This run uses the IHP SG13G2 PDK with a modified .lib file. The gates' delay, capacitance and power values were changed, so the results differ from those of the original IHP SG13G2. The other PDK files (.lef, .gds, wire RC) are unchanged.

`src/rtl/data_mem_responder.sv`:
```
// Memory-side responder for the CPU data load/store port.
// Accepts one request at a time, waits LATENCY cycles, performs a
// little-endian byte/half/word access on an internal word array and
// returns a single-cycle response pulse carrying read data or an error.
module data_mem_responder #(
    parameter int unsigned DEPTH_WORDS = 64,
    parameter int unsigned LATENCY     = 2
) (
    input  logic        clk,
    input  logic        rst,
    input  logic        req_valid,
    output logic        req_ready,
    input  logic        req_we,
    input  logic [1:0]  req_size,
    input  logic        req_unsigned,
    input  logic [31:0] req_addr,
    input  logic [31:0] req_wdata,
    output logic        resp_valid,
    output logic [31:0] resp_rdata,
    output logic        resp_err,
    output logic        busy
);

    localparam int unsigned IdxW = (DEPTH_WORDS > 1) ? $clog2(DEPTH_WORDS) : 1;
    localparam int unsigned CntW = (LATENCY > 1) ? $clog2(LATENCY) : 1;
    localparam logic [31:0] AddrLimit = 32'(4 * DEPTH_WORDS);
    localparam logic [CntW-1:0] CntLoad = (LATENCY > 0) ? CntW'(LATENCY - 1) : '0;
    localparam logic LatZero = (LATENCY == 0);

    localparam logic [1:0] SzByte = 2'b00;
    localparam logic [1:0] SzHalf = 2'b01;
    localparam logic [1:0] SzWord = 2'b10;

    typedef enum logic [1:0] {
        StIdle,
        StWait,
        StResp
    } state_e;

    state_e          state_q;
    logic [CntW-1:0] cnt_q;

    // Captured request
    logic        we_q;
    logic [1:0]  size_q;
    logic        uns_q;
    logic [31:0] addr_q;
    logic [31:0] wdata_q;

    logic [31:0] mem_q [DEPTH_WORDS];

    // Request view used by the access: live inputs when the access happens on
    // the accepting edge (LATENCY=0), captured registers otherwise.
    logic        acc_we;
    logic [1:0]  acc_size;
    logic        acc_uns;
    logic [31:0] acc_addr;
    logic [31:0] acc_wdata;

    logic            acc_fire;
    logic            acc_err;
    logic [IdxW-1:0] acc_idx;
    logic [31:0]     rd_word;
    logic [7:0]      rd_byte;
    logic [15:0]     rd_half;
    logic [31:0]     load_data;
    logic [3:0]      wr_mask;
    logic [31:0]     wr_rep;
    logic [31:0]     wr_word;
    logic            mem_we;

    assign req_ready = (state_q == StIdle);
    assign busy      = (state_q != StIdle);

    // Select the request fields the access operates on
    always_comb begin
        if (state_q == StIdle) begin
            acc_we    = req_we;
            acc_size  = req_size;
            acc_uns   = req_unsigned;
            acc_addr  = req_addr;
            acc_wdata = req_wdata;
        end else begin
            acc_we    = we_q;
            acc_size  = size_q;
            acc_uns   = uns_q;
            acc_addr  = addr_q;
            acc_wdata = wdata_q;
        end
    end

    // Decide when the access happens and whether the request is legal
    always_comb begin
        acc_fire = 1'b0;
        if (state_q == StIdle) begin
            acc_fire = req_valid && LatZero;
        end else if (state_q == StWait) begin
            acc_fire = (cnt_q == '0);
        end

        acc_err = 1'b0;
        unique case (acc_size)
            SzByte:  acc_err = 1'b0;
            SzHalf:  acc_err = acc_addr[0];
            SzWord:  acc_err = |acc_addr[1:0];
            default: acc_err = 1'b1;
        endcase
        if (acc_addr >= AddrLimit) begin
            acc_err = 1'b1;
        end
    end

    assign acc_idx = acc_addr[IdxW+1:2];
    assign rd_word = mem_q[acc_idx];

    // Lane selection and sign/zero extension for loads
    always_comb begin
        rd_byte = 8'(rd_word >> {acc_addr[1:0], 3'b000});
        rd_half = acc_addr[1] ? rd_word[31:16] : rd_word[15:0];

        load_data = '0;
        unique case (acc_size)
            SzByte: load_data = acc_uns ? {24'h0, rd_byte} : {{24{rd_byte[7]}}, rd_byte};
            SzHalf: load_data = acc_uns ? {16'h0, rd_half} : {{16{rd_half[15]}}, rd_half};
            SzWord: load_data = rd_word;
            default: load_data = '0;
        endcase
        if (acc_err || acc_we) begin
            load_data = '0;
        end
    end

    // Byte-lane merge for stores; store data is right-aligned so replicate it
    always_comb begin
        wr_mask = 4'b0000;
        wr_rep  = acc_wdata;
        unique case (acc_size)
            SzByte: begin
                wr_mask = 4'b0001 << acc_addr[1:0];
                wr_rep  = {4{acc_wdata[7:0]}};
            end
            SzHalf: begin
                wr_mask = acc_addr[1] ? 4'b1100 : 4'b0011;
                wr_rep  = {2{acc_wdata[15:0]}};
            end
            SzWord: begin
                wr_mask = 4'b1111;
                wr_rep  = acc_wdata;
            end
            default: begin
                wr_mask = 4'b0000;
                wr_rep  = acc_wdata;
            end
        endcase

        wr_word = rd_word;
        for (int b = 0; b < 4; b++) begin
            if (wr_mask[b]) begin
                wr_word[8*b +: 8] = wr_rep[8*b +: 8];
            end
        end

        mem_we = acc_fire && acc_we && !acc_err;
    end

    // Storage: zeroed by reset, written only by a legal store on its access edge
    always_ff @(posedge clk) begin
        if (!rst) begin
            for (int i = 0; i < int'(DEPTH_WORDS); i++) begin
                mem_q[i] <= '0;
            end
        end else if (mem_we) begin
            mem_q[acc_idx] <= wr_word;
        end
    end

    // Request FSM with registered response outputs
    always_ff @(posedge clk) begin
        if (!rst) begin
            state_q    <= StIdle;
            cnt_q      <= '0;
            we_q       <= 1'b0;
            size_q     <= '0;
            uns_q      <= 1'b0;
            addr_q     <= '0;
            wdata_q    <= '0;
            resp_valid <= 1'b0;
            resp_rdata <= '0;
            resp_err   <= 1'b0;
        end else begin
            unique case (state_q)
                StIdle: begin
                    if (req_valid) begin
                        we_q    <= req_we;
                        size_q  <= req_size;
                        uns_q   <= req_unsigned;
                        addr_q  <= req_addr;
                        wdata_q <= req_wdata;
                        cnt_q   <= CntLoad;
                        if (LatZero) begin
                            state_q    <= StResp;
                            resp_valid <= 1'b1;
                            resp_rdata <= load_data;
                            resp_err   <= acc_err;
                        end else begin
                            state_q <= StWait;
                        end
                    end
                end
                StWait: begin
                    if (cnt_q == '0) begin
                        state_q    <= StResp;
                        resp_valid <= 1'b1;
                        resp_rdata <= load_data;
                        resp_err   <= acc_err;
                    end else begin
                        cnt_q <= cnt_q - 1'b1;
                    end
                end
                StResp: begin
                    state_q    <= StIdle;
                    resp_valid <= 1'b0;
                    resp_rdata <= '0;
                    resp_err   <= 1'b0;
                end
                default: begin
                    state_q <= StIdle;
                end
            endcase
        end
    end

endmodule
```
`config.mk`:
```
export PLATFORM = ihp-sg13g2
export DESIGN_NAME = data_mem_responder
export DESIGN_NICKNAME = d
export VERILOG_FILES = /design/src/rtl/data_mem_responder.sv
export SDC_FILE = /design/constraint.sdc
export NUM_CORES = 2
export LEC_CHECK = 0
export BUFFER_PORTS_ARGS = -buffer_cell sg13g2_buf_2
export CORE_ASPECT_RATIO = 0.7
export CORE_MARGIN = 20
export CORE_UTILIZATION = 40
export CTS_CLUSTER_SIZE = 8
export DETAILED_ROUTE_END_ITERATION = 8
export LIB_FILES = /design/modified/sg13g2_stdcell_typ_1p20V_25C.lib
export SLEW_MARGIN = 30
export SYNTH_ARGS = -nofsm -noshare
export SYNTH_HDL_FRONTEND = slang
export SYNTH_SLANG_ARGS = --single-unit
```
`constraint.sdc`:
```
create_clock -name clk -period 2.9 [get_ports clk]
set_input_delay 0.145 -clock clk [delete_from_list [all_inputs] [get_ports clk]]
set_output_delay 0.145 -clock clk [all_outputs]
set_load 0.01 [all_outputs]
```
`ihp-sg13g2_excerpts/config.mk`:
```
# Some lines of ihp-sg13g2/config.mk
# The design's config.mk overrides what is set with ?=.
export DONT_USE_CELLS += \
sg13g2_lgcp_1 \
sg13g2_sighold \
sg13g2_slgcp_1 \
sg13g2_dfrbp_2
export MIN_ROUTING_LAYER    ?= Metal2
export MAX_ROUTING_LAYER    ?= Metal5
```
`ihp-sg13g2_excerpts/tech.lef`:
```
# Some lines of ihp-sg13g2/lef/sg13g2_tech.lef
LAYER Metal1
  TYPE ROUTING ;
  DIRECTION HORIZONTAL ;
  PITCH 0.42 ;
  WIDTH 0.16 ;
END Metal1
LAYER Metal2
  TYPE ROUTING ;
  DIRECTION VERTICAL ;
  PITCH 0.48 ;
  WIDTH 0.20 ;
END Metal2
LAYER Metal3
  TYPE ROUTING ;
  DIRECTION HORIZONTAL ;
  PITCH 0.42 ;
  WIDTH 0.20 ;
END Metal3
LAYER Metal4
  TYPE ROUTING ;
  DIRECTION VERTICAL ;
  PITCH 0.48 ;
  WIDTH 0.20 ;
END Metal4
LAYER Metal5
  TYPE ROUTING ;
  DIRECTION HORIZONTAL ;
  PITCH 0.42 ;
  WIDTH 0.20 ;
END Metal5
# Some lines of ihp-sg13g2/lef/sg13g2_stdcell.lef
SITE CoreSite
  CLASS CORE ;
  SIZE 0.48 BY 3.78 ;
END CoreSite
```
`ihp-sg13g2_excerpts/setRC.tcl`:
```
# Some lines of ihp-sg13g2/setRC.tcl
# Resistance in kohm and capacitance in pF, per um of wire. Final timing uses extracted values instead.
set_layer_rc -layer Metal2 -resistance 2.53519E-03 -capacitance 1.69121E-04
set_layer_rc -layer Metal3 -resistance 1.54329E-03 -capacitance 1.82832E-04
set_layer_rc -layer Metal4 -resistance 6.31424E-04 -capacitance 1.66454E-04
set_layer_rc -layer Metal5 -resistance 6.84051E-04 -capacitance 8.57431E-05
set_wire_rc -signal -resistance 2.07259E-03 -capacitance 1.73072E-04
set_wire_rc -clock -resistance 2.48603E-03 -capacitance 1.44812E-04
```
`ihp-sg13g2_excerpts/modified/cells.lib`:
```
/* modified .lib (not the original values) */
/* An excerpt, not the whole library; the values are the modified ones that the flow read. It holds,
   for a selection of cell families, the type with the most total area after synthesis. It also
   covers part of the worst setup path after synthesis. Delay tables are given for some arcs of that
   path, cut to the rows and columns near its slews and loads. Where several tables fit an arc's
   edges, the slowest sets its delay; tables that set no delay on this path are left out. The other
   tables are samples, cut to their first index points. Everything else is left out. */
/* /design/modified/sg13g2_stdcell_typ_1p20V_25C.lib (modified) */
library (sg13g2_stdcell_typ_1p20V_25C) {
  delay_model : table_lookup;
  capacitive_load_unit (1,pf);
  leakage_power_unit : "1pW";
  time_unit : "1ns";
  voltage_unit : "1V";
  input_threshold_pct_fall : 50;
  input_threshold_pct_rise : 50;
  nom_voltage : 1.2;
  output_threshold_pct_fall : 50;
  output_threshold_pct_rise : 50;
  slew_lower_threshold_pct_fall : 20;
  slew_lower_threshold_pct_rise : 20;
  slew_upper_threshold_pct_fall : 80;
  slew_upper_threshold_pct_rise : 80;
  power_lut_template (POWER_7x7ds1) {
    variable_1 : input_transition_time;
    variable_2 : total_output_net_capacitance;
  }
  lu_table_template (TIMING_DELAY_7x7ds1) {
    variable_1 : input_net_transition;
    variable_2 : total_output_net_capacitance;
  }
  power_lut_template (passive_POWER_7x1ds1) {
    variable_1 : input_transition_time;
  }
  cell (sg13g2_a221oi_1) {
    area : 14.5152;
    pin (Y) {
      direction : "output";
      function : "!((A1*A2)+(B1*B2)+C1)";
      timing () {
        related_pin : "A2";
        timing_sense : negative_unate;
        timing_type : combinational;
        when : "(A1 * B1 * !B2 * !C1)";
        cell_rise (TIMING_DELAY_7x7ds1) {
          index_1 ("0.0186, 0.0966");
          index_2 ("0.001, 0.0234, 0.039");
          values ( \
            "0.0782899, 0.210064, 0.300636", \
            "0.0982661, 0.23087, 0.321578" \
          );
        }
      }
    }
    pin (A1) {
      direction : "input";
      capacitance : 0.00308521;
    }
    pin (A2) {
      direction : "input";
      capacitance : 0.00312257;
    }
    pin (B1) {
      direction : "input";
      capacitance : 0.00304151;
    }
    pin (B2) {
      direction : "input";
      capacitance : 0.00314141;
    }
    pin (C1) {
      direction : "input";
      capacitance : 0.00297014;
    }
  }
  cell (sg13g2_a22oi_1) {
    area : 10.8486;
    cell_leakage_power : 187.468;
    pin (Y) {
      direction : "output";
      function : "!((A1*A2)+(B1*B2))";
    }
    pin (A1) {
      direction : "input";
      capacitance : 0.00322775;
    }
    pin (A2) {
      direction : "input";
      capacitance : 0.00321952;
    }
    pin (B1) {
      direction : "input";
      capacitance : 0.00315938;
    }
    pin (B2) {
      direction : "input";
      capacitance : 0.00313601;
    }
  }
  cell (sg13g2_and2_1) {
    area : 9.072;
    cell_leakage_power : 176.141;
    pin (X) {
      direction : "output";
      function : "(A*B)";
      timing () {
        related_pin : "A";
        timing_sense : positive_unate;
        timing_type : combinational;
        cell_fall (TIMING_DELAY_7x7ds1) {
          index_1 ("0.0186, 0.0966, 0.174");
          index_2 ("0.001, 0.0234, 0.039");
          values ( \
            "0.0422854, 0.0842235, 0.110417", \
            "0.0674531, 0.110437, 0.136736", \
            "0.0831397, 0.127325, 0.153779" \
          );
        }
      }
    }
    pin (A) {
      direction : "input";
      capacitance : 0.00264426;
    }
    pin (B) {
      direction : "input";
      capacitance : 0.00263756;
    }
  }
  cell (sg13g2_buf_16) {
    area : 45.36;
    pin (X) {
      direction : "output";
      function : "A";
      timing () {
        related_pin : "A";
        timing_sense : positive_unate;
        timing_type : combinational;
        cell_fall (TIMING_DELAY_7x7ds1) {
          index_1 ("0.0186, 0.0966");
          index_2 ("0.001, 0.3744");
          values ( \
            "0.0593355, 0.121786", \
            "0.0941476, 0.157815" \
          );
        }
      }
    }
    pin (A) {
      direction : "input";
      capacitance : 0.0219944;
    }
  }
  cell (sg13g2_buf_8) {
    area : 23.5872;
    cell_leakage_power : 1032.11;
    pin (X) {
      direction : "output";
      function : "A";
    }
    pin (A) {
      direction : "input";
      capacitance : 0.0110499;
    }
  }
  cell (sg13g2_dfrbpq_1) {
    area : 48.9888;
    cell_leakage_power : 1015.93;
    pin (Q) {
      direction : "output";
      function : "IQ";
      timing () {
        related_pin : "CLK";
        timing_sense : non_unate;
        timing_type : rising_edge;
        cell_fall (TIMING_DELAY_7x7ds1) {
          index_1 ("0.0186, 0.0966, 0.174");
          index_2 ("0.001, 0.0234");
          values ( \
            "0.126514, 0.171477", \
            "0.157353, 0.202419", \
            "0.178085, 0.223128" \
          );
        }
      }
    }
    pin (CLK) {
      direction : "input";
      capacitance : 0.00335131;
      internal_power () {
        rise_power (passive_POWER_7x1ds1) {
          index_1 ("0.0186, 0.0966, 0.174");
          values ( \
            "0.00961072, 0.00927463, 0.0092976" \
          );
        }
      }
    }
    pin (D) {
      direction : "input";
      capacitance : 0.00171774;
    }
    pin (RESET_B) {
      direction : "input";
      capacitance : 0.00615486;
    }
    ff (IQ,IQN) {
      clear : "RESET_B'";
      clocked_on : "CLK";
      next_state : "D";
    }
  }
  cell (sg13g2_inv_1) {
    area : 5.4432;
    cell_leakage_power : 90.7246;
    pin (Y) {
      direction : "output";
      function : "!(A)";
    }
    pin (A) {
      direction : "input";
      capacitance : 0.00298215;
    }
  }
  cell (sg13g2_inv_4) {
    area : 10.8864;
    pin (Y) {
      direction : "output";
      function : "!(A)";
      timing () {
        related_pin : "A";
        timing_sense : negative_unate;
        timing_type : combinational;
        cell_rise (TIMING_DELAY_7x7ds1) {
          index_1 ("0.0186, 0.0966");
          index_2 ("0.001, 0.0936");
          values ( \
            "0.0123654, 0.0624631", \
            "0.0229888, 0.0938498" \
          );
        }
      }
    }
    pin (A) {
      direction : "input";
      capacitance : 0.0116699;
    }
  }
  cell (sg13g2_mux2_1) {
    area : 18.144;
    cell_leakage_power : 298.07;
    pin (X) {
      direction : "output";
      function : "(!S*A0)+(S*A1)";
      timing () {
        related_pin : "A1";
        timing_sense : positive_unate;
        timing_type : combinational;
        cell_fall (TIMING_DELAY_7x7ds1) {
          index_1 ("0.0186, 0.0966, 0.174");
          index_2 ("0.001, 0.0234");
          values ( \
            "0.089234, 0.158027", \
            "0.118381, 0.188082", \
            "0.140483, 0.212139" \
          );
        }
      }
      internal_power () {
        related_pin : "S";
        rise_power (POWER_7x7ds1) {
          index_1 ("0.0186, 0.0966");
          index_2 ("0.001, 0.0234");
          values ( \
            "0.00608144, 0.00633644", \
            "0.00602024, 0.00626231" \
          );
        }
      }
    }
    pin (A0) {
      direction : "input";
      capacitance : 0.00286397;
    }
    pin (A1) {
      direction : "input";
      capacitance : 0.00297115;
    }
    pin (S) {
      direction : "input";
      capacitance : 0.00520182;
    }
  }
  cell (sg13g2_nand2_1) {
    area : 7.2576;
    cell_leakage_power : 88.5577;
    pin (Y) {
      direction : "output";
      function : "!(A*B)";
      internal_power () {
        related_pin : "B";
        rise_power (POWER_7x7ds1) {
          index_1 ("0.0186, 0.0966");
          index_2 ("0.001, 0.0234, 0.039");
          values ( \
            "0.00122762, 0.00132047, 0.00130493", \
            "0.00113161, 0.0012348, 0.00123807" \
          );
        }
      }
    }
    pin (A) {
      direction : "input";
      capacitance : 0.00285707;
    }
    pin (B) {
      direction : "input";
      capacitance : 0.00294834;
    }
  }
  cell (sg13g2_nand4_1) {
    area : 10.8864;
    pin (Y) {
      direction : "output";
      function : "!(A*B*C*D)";
      timing () {
        related_pin : "C";
        timing_sense : negative_unate;
        timing_type : combinational;
        cell_fall (TIMING_DELAY_7x7ds1) {
          index_1 ("0.0186, 0.0966");
          index_2 ("0.001, 0.0234");
          values ( \
            "0.0530571, 0.172266", \
            "0.0702428, 0.192358" \
          );
        }
      }
    }
    pin (A) {
      direction : "input";
      capacitance : 0.00284232;
    }
    pin (B) {
      direction : "input";
      capacitance : 0.00298024;
    }
    pin (C) {
      direction : "input";
      capacitance : 0.00299878;
    }
    pin (D) {
      direction : "input";
      capacitance : 0.00296935;
    }
  }
  cell (sg13g2_nor3_2) {
    area : 16.3296;
    cell_leakage_power : 274.851;
    pin (Y) {
      direction : "output";
      function : "!(A+B+C)";
      timing () {
        related_pin : "A";
        timing_sense : negative_unate;
        timing_type : combinational;
        cell_rise (TIMING_DELAY_7x7ds1) {
          index_1 ("0.0186, 0.0966, 0.174");
          index_2 ("0.001, 0.0468");
          values ( \
            "0.0677258, 0.266278", \
            "0.0920437, 0.292815", \
            "0.106482, 0.3139" \
          );
        }
      }
    }
    pin (A) {
      direction : "input";
      capacitance : 0.00702682;
    }
    pin (B) {
      direction : "input";
      capacitance : 0.0070172;
    }
    pin (C) {
      direction : "input";
      capacitance : 0.00679766;
    }
  }
  cell (sg13g2_o21ai_1) {
    area : 9.072;
    cell_leakage_power : 173.497;
    pin (Y) {
      direction : "output";
      function : "!((A1+A2)*B1)";
      timing () {
        related_pin : "A1";
        timing_sense : negative_unate;
        timing_type : combinational;
        cell_rise (TIMING_DELAY_7x7ds1) {
          index_1 ("0.0186, 0.0966, 0.174");
          index_2 ("0.001, 0.0234");
          values ( \
            "0.0568153, 0.190083", \
            "0.0810461, 0.217627", \
            "0.0968014, 0.2412" \
          );
        }
      }
    }
    pin (A1) {
      direction : "input";
      capacitance : 0.00360756;
    }
    pin (A2) {
      direction : "input";
      capacitance : 0.00357444;
    }
    pin (B1) {
      direction : "input";
      capacitance : 0.0034343;
    }
  }
  cell (sg13g2_or2_1) {
    area : 9.072;
    cell_leakage_power : 128.682;
    pin (X) {
      direction : "output";
      function : "(A+B)";
    }
    pin (A) {
      direction : "input";
      capacitance : 0.00353031;
    }
    pin (B) {
      direction : "input";
      capacitance : 0.00328488;
    }
  }
  cell (sg13g2_or2_2) {
    area : 10.8864;
    pin (X) {
      direction : "output";
      function : "(A+B)";
      timing () {
        related_pin : "A";
        timing_sense : positive_unate;
        timing_type : combinational;
        cell_fall (TIMING_DELAY_7x7ds1) {
          index_1 ("0.0186, 0.0966, 0.174");
          index_2 ("0.001, 0.0468, 0.078");
          values ( \
            "0.109718, 0.181106, 0.215313", \
            "0.137615, 0.209478, 0.243994", \
            "0.159169, 0.232015, 0.266662" \
          );
        }
      }
    }
    pin (A) {
      direction : "input";
      capacitance : 0.00351221;
    }
    pin (B) {
      direction : "input";
      capacitance : 0.00326559;
    }
  }
  cell (sg13g2_tiehi) {
    area : 7.2576;
    cell_leakage_power : 80.7119;
    pin (L_HI) {
      direction : "output";
      function : "1";
    }
  }
}
```
The following results are with the modified .lib, not the original.
After elaboration in Yosys (flattened, before gate mapping):

Memory sizes are Yosys's and may differ from the RTL's.
Cells that the tools add are included.

* add/subtract/negate cells: 1
* shifts and indexed selects: 2
* muxes and demuxes: 40
* reductions and logical operators: 15
* eq/ne operators: 6
* $lt $le $gt $ge: 1
* bitwise logic cells: 1

Operator list (count)
* $mux W32: 7
* $pmux W32 S2: 2
* $pmux W32 S3: 1
* $ge A32 B9 Y1 const B: 1
* $mux W8: 4
* $reduce_or A32 Y1: 1
* $shr A32 B5 Y8: 1
* $mux W16: 1
* $mux W1: 14
* $pmux W4 S3: 1
* $reduce_and A2 Y1: 4
* $mux W2: 3
* $mux W6: 1
* $pmux W1 S2: 3
* $reduce_bool A2 Y1: 3
* $eq A2 B1 Y1 const B: 2
* $eq A2 B2 Y1 const B: 2
* $logic_not A2 Y1: 2
* $mux W4: 1
* $ne A2 B2 Y1 const B: 2
* $pmux W2 S2: 1
* $shl A1 B2 Y4 const A: 1
* $pmux W1 S3: 1
* $logic_and A1 B1 Y1: 2
* 5 further kinds: 5

* memories kept: 1
* logic and storage cells: 77
* RAM bits: 2048
* register bits after elaboration: 105

Memories
* mem_q: depth 64, bits a word 32, rd ports 1, clocked after Yosys merged registers in 0, wr ports 64, line 50 `logic [31:0] mem_q [DEPTH_WORDS];`

Longest topological paths before layout:

* depth after elaboration: 12
* mapped depth: 21
* mapped depth without buffers: 11

Worst setup path after synthesis:

Ideal clock, no wire load.

* kind: reg2reg
* from: register state_q[1]
* to: memory mem_q[0][14]
* path buffers: 10
* clock period less this slack: 1.955 ns
* slack: 0.945 ns
* arrival: 1.856 ns
* stages on the path, launching flop included: 21
* cell sequence: dfrbpq_1 buf_8 or2_2 buf_8 inv_4 buf_16 mux2_2 buf_8 and2_1 buf_8 buf_16 buf_16 a22oi_1 nand4_1 a221oi_1 nand4_1 buf_2 mux2_2 buf_16 buf_16 mux2_1

RTL lines
* start: declaration: line 40 `state_e state_q;`
* start signal: assignment: line 180 `state_q <= StIdle;`
* start signal: assignment: line 201 `state_q <= StResp;`
* start signal: assignment: line 206 `state_q <= StWait;`
* end: declaration: line 50

Use of the excerpt's cells after synthesis:

Cells by type
* dfrbpq_1: count 2153, area 105472.9 sq um
* nand2_1: count 3158, area 22919.5 sq um
* mux2_1: count 937, area 17000.9 sq um
* o21ai_1: count 1484, area 13462.8 sq um
* buf_8: count 512, area 12076.6 sq um
* a22oi_1: count 839, area 9102.0 sq um
* and2_1: count 699, area 6341.3 sq um
* nand4_1: count 218, area 2373.2 sq um
* buf_16: count 33, area 1496.9 sq um
* a221oi_1: count 96, area 1393.5 sq um
* nor3_2: count 61, area 996.1 sq um
* or2_1: count 59, area 535.2 sq um
* inv_1: count 13, area 70.8 sq um
* inv_4: count 1, area 10.9 sq um
* or2_2: count 1, area 10.9 sq um
* tiehi: count 1, area 7.3 sq um
* other types (24): count 1478, area 15785.3 sq um
* all cells: count 11743, area 209056.1 sq um

Slew, load and delay along the worst setup path after synthesis:

Ideal clock, no wire load.

* kind: reg2reg
* launch clock arrival: 0.0000 ns

Arc by arc
* dfrbpq_1: pins CLK->Q, edges rise->fall, input transition 0.0000 ns, fanout 1, load 0.0109 pF, arc delay 0.1390 ns
* buf_8: pins A->X, edges fall->fall, input transition 0.0351 ns, fanout 3, load 0.0116 pF, arc delay 0.0702 ns
* or2_2: pins A->X, edges fall->fall, input transition 0.0194 ns, fanout 1, load 0.0109 pF, arc delay 0.1254 ns
* buf_8: pins A->X, edges fall->fall, input transition 0.0407 ns, fanout 4, load 0.0434 pF, arc delay 0.0833 ns
* inv_4: pins A->Y, edges fall->rise, input transition 0.0304 ns, fanout 1, load 0.0224 pF, arc delay 0.0262 ns
* buf_16: pins A->X, edges rise->rise, input transition 0.0238 ns, fanout 10, load 0.0670 pF, arc delay 0.0673 ns
* mux2_2: pins S->X, edges rise->fall, input transition 0.0289 ns, fanout 1, load 0.0109 pF, arc delay 0.1668 ns
* buf_8: pins A->X, edges fall->fall, input transition 0.0446 ns, fanout 7, load 0.0589 pF, arc delay 0.0902 ns
* and2_1: pins A->X, edges fall->fall, input transition 0.0358 ns, fanout 1, load 0.0109 pF, arc delay 0.0664 ns
* buf_8: pins A->X, edges fall->fall, input transition 0.0333 ns, fanout 4, load 0.0401 pF, arc delay 0.0788 ns
* buf_16: pins A->X, edges fall->fall, input transition 0.0290 ns, fanout 8, load 0.1051 pF, arc delay 0.0814 ns
* buf_16: pins A->X, edges fall->fall, input transition 0.0335 ns, fanout 10, load 0.0384 pF, arc delay 0.0723 ns
* a22oi_1: pins A2->Y, edges fall->rise, input transition 0.0222 ns, fanout 1, load 0.0031 pF, arc delay 0.0496 ns
* nand4_1: pins C->Y, edges rise->fall, input transition 0.0447 ns, fanout 1, load 0.0031 pF, arc delay 0.0699 ns
* a221oi_1: pins A2->Y, edges fall->rise, input transition 0.0503 ns, fanout 1, load 0.0031 pF, arc delay 0.0987 ns
* nand4_1: pins B->Y, edges rise->fall, input transition 0.0719 ns, fanout 1, load 0.0033 pF, arc delay 0.0722 ns
* buf_2: pins A->X, edges fall->fall, input transition 0.0539 ns, fanout 3, load 0.0090 pF, arc delay 0.0830 ns
* mux2_2: pins A0->X, edges fall->fall, input transition 0.0267 ns, fanout 1, load 0.0216 pF, arc delay 0.1477 ns
* buf_16: pins A->X, edges fall->fall, input transition 0.0593 ns, fanout 10, load 0.1415 pF, arc delay 0.1012 ns
* buf_16: pins A->X, edges fall->fall, input transition 0.0405 ns, fanout 10, load 0.0293 pF, arc delay 0.0739 ns
* mux2_1: pins A1->X, edges fall->fall, input transition 0.0209 ns, fanout 1, load 0.0017 pF, arc delay 0.0923 ns

* arrival: 1.8557 ns
* required time: 2.8008 ns
* slack: 0.9450 ns

The following results are with the modified .lib, not the original.
==> impl_metrics.env <==
export IMPL_fin_crit_sh=0.956
export IMPL_antenna_found_initial=11
export IMPL_synth_seq_cells=2153
export IMPL_wirelength_um=609000
export IMPL_path_max_fanout=8
export IMPL_cts_buffer_depth=4
export IMPL_final_min_clock_period_ns=2.77
export IMPL_num_vias=97200
export IMPL_mostFrequentLayoutCell="nand2_1"
export IMPL_post_route_util=0.475
export IMPL_nets=15500
export IMPL_fin_cells=15500
export IMPL_dp_cells=14900
export IMPL_grtUsageTotal=0.129
export IMPL_layout_common_cells="nand2_1 (3158), dfrbpq_1 (2153), tiehi (2153)"
export IMPL_grt_pass1_vias=95500
export IMPL_drv_fanout=2
export IMPL_viasPerCell=6.29
export IMPL_synth_avg_cell_area_sq_um=17.8
export IMPL_ir_drop_uv=25100
export IMPL_postRouteAntennaNets=0
export IMPL_synth_cells=11700
export IMPL_die_h_um=645
export IMPL_nFillCells=29600
export IMPL_grt_pass1_wl_um=840000
export IMPL_clk_latency_ns=0.46
export IMPL_hpwl_um=472000
export IMPL_clk_transition_reported_paths_ns=0.03
export IMPL_wl_per_cell_um=39.4
export IMPL_num_io_pins=107
export IMPL_crit_type="flip-flop to flip-flop"
export IMPL_area_delta_synth_final_pct=17.9
export IMPL_dr_pass1_iters=5
export IMPL_clkSinkCount=2153
export IMPL_p_leak_nw=26400
export IMPL_fin_ws_ns=0.128
export IMPL_crit_required_ns=3.25
export IMPL_critPathLaunchType="flip-flop"
export IMPL_report_final_slew_viol_count=0
export IMPL_setup_violations=0
export IMPL_tap_cells=0
export IMPL_min_delay_path_class="input pin to flip-flop"
export IMPL_status="finished, violations left"
export IMPL_slowest_delay_ns=0.42
export IMPL_worstSetupEndpointType="flip-flop"
export IMPL_synth_warnings=1
export IMPL_ys_seq_area_frac=0.505
export IMPL_placed_area_sq_mm=0.226
export IMPL_grt_max_degree=9
export IMPL_dieWidth_um=904
export IMPL_gp_congestion=0.531
export IMPL_slew_headroom=0.735
export IMPL_grt_overflow=0
export IMPL_critPathArrivalTime_ns=3.12
export IMPL_fin_setup_tns_ns=0
export IMPL_synth_cell_types=40
export IMPL_dieArea_sq_mm=0.583
export IMPL_initial_core_util=0.403
export IMPL_tritoncts="done"
export IMPL_crit_chain="or2_2 > inv_4 > buf_2 > mux2_1 > and2_1 > buf_2 > a22oi_1 > and4_2 > o21ai_1 > buf_4 > buf_8 > buf_2 > buf_2 > nand2_1 > o21ai_1"
export IMPL_dp_slack_ns=-0.0806
export IMPL_hold_violations=0
export IMPL_cts_root_buf="buf_16"
export IMPL_violations="max-fanout violations"
export IMPL_tightest_slew_ns=0.663
export IMPL_max_cap_viol_count=0
export IMPL_cellPowerDensity_mw_per_mm2=276
export IMPL_core_area_sq_mm=0.519
export IMPL_drive_above_1_share=0.0975
export IMPL_rows=159
export IMPL_drt_initial_drc_count=7212
export IMPL_drc=0
export IMPL_cpMaxStageDelayCell="and2_1"
export IMPL_netlist_area_sq_mm=0.209
export IMPL_timing_fmax_mhz=361
export IMPL_skew_ns=0.0243
export IMPL_cts_buffers=343
export IMPL_final_cell_area_sq_mm=0.247
export IMPL_port_buffers=106
export IMPL_crit_top_cell="buf_2"
export IMPL_cts_htree_levels=6
## power by group
part / switching, mW / internal [mW]
logic: 3.92 / 1.34
registers: 0.0367 / 35.1
clock network: 11.7 / 15.8
## path summary, 6_finish.rpt
check	start	endpoint	slack, ns	cells past startpoint
max reg2reg	state_q[0]	mem_q[63][6]	0.13	15
min reg2reg	wdata_q[21]	wdata_q[21]	0.23	2
max	state_q[0]	mem_q[63][6]	0.13	15
min	req_addr[1]	addr_q[1]	0.21	4
## registers in the layout, summed over array words and instances (netlist names)
| signal | count |
|---|---|
| we_q | 1 |
| addr_q | 32 |
| resp_rdata | 32 |
| wdata_q | 32 |
| mem_q | 2048 |
| resp_valid | 1 |
| size_q | 2 |
| state_q | 2 |
| resp_err | 1 |
| uns_q | 1 |
| cnt_q | 1 |
## layout make-up
cell class	count	area, sq um	area share
clock buffer	395	17900	0.0725
sequential	2153	105000	0.428
multi-input combinational	8227	81300	0.330
antenna	7	38.1	0.000155
timing repair buffer	2501	26200	0.106
tie	2153	15600	0.0634
inverter	14	81.6	0.000331
## Yosys cell counts (all sizes together)
master | count | area share
mux2 | 940 | 0.082
and3 | 35 | 0.0021
nor4 | 29 | 0.0017
and2 | 700 | 0.030
nor2 | 43 | 0.0015
a221oi | 96 | 0.0067
or3 | 3 | 0.00018
a22oi | 839 | 0.044
nand3b | 3 | 0.00018
a21o | 70 | 0.0043
and4 | 19 | 0.0013
or4 | 4 | 0.00028
buf | 1348 | 0.11
dfrbpq | 2153 | 0.50
nand3 | 177 | 0.0077
nor2b | 28 | 0.0012
tiehi | 1 | 0.000035
inv | 14 | 0.00039
nand4 | 218 | 0.011
nand2b | 43 | 0.0019
o21ai | 1484 | 0.064
a21oi | 159 | 0.0069
nor3 | 102 | 0.0065
mux4 | 14 | 0.0026
nand2 | 3161 | 0.11
or2 | 60 | 0.0026
## through the flow
stage               hold slack [ns]  power (mW)
CTS                         0.00157        67.4
finish                        0.214        68.0
floorplan                     0.210        38.6
global placement              0.219        40.3
global route                0.00347        69.0
detailed placement            0.220        40.3
## worst max-delay path, delay by kind of cell, from the launching register on
| kind | cells | cell delay [ns] |
|---|---|---|
| DFF | 1 | 0.15 |
| buffers and inverters | 7 | 1.07 |
| AOI/OAI and AO/OA | 3 | 0.36 |
| and+or+nand+nor | 4 | 0.82 |
| muxes | 1 | 0.22 |
## metal layers
| metal | GRT usage | routed length [um] | share of wire |
|---|---|---|---|
| Metal4 | 0.00755 | 36500 | 0.060 |
| Metal5 | 0.00430 | 6660 | 0.011 |
| Metal2 | 0.258 | 251000 | 0.41 |
| Metal3 | 0.245 | 314000 | 0.52 |
## what timing repair did
| action | CTS | global route |
|---|---|---|
| gates resized for setup | 2 | 42 |
| endpoints found under the hold margin | 96 | 2 |
| hold buffers | 145 | 2 |
| setup endpoints to repair | 19 | 652 |
| pin swaps | 1 | 13 |
| setup buffers | 0 | 12 |
## cells by family (layout without fill, tap and decap cells)
family,after synthesis,count (layout),share of synthesized area
AO/OA/AOI/OAI,2648,2648,0.126
buffers and inverters,1362,2910,0.107
flip-flops,2153,2153,0.505
multiplexers,954,954,0.0842
other,1,2160,0.0000347
AND/OR/NAND/NOR,4625,4625,0.179
Note: power is estimated with default switching activity, not from simulation.
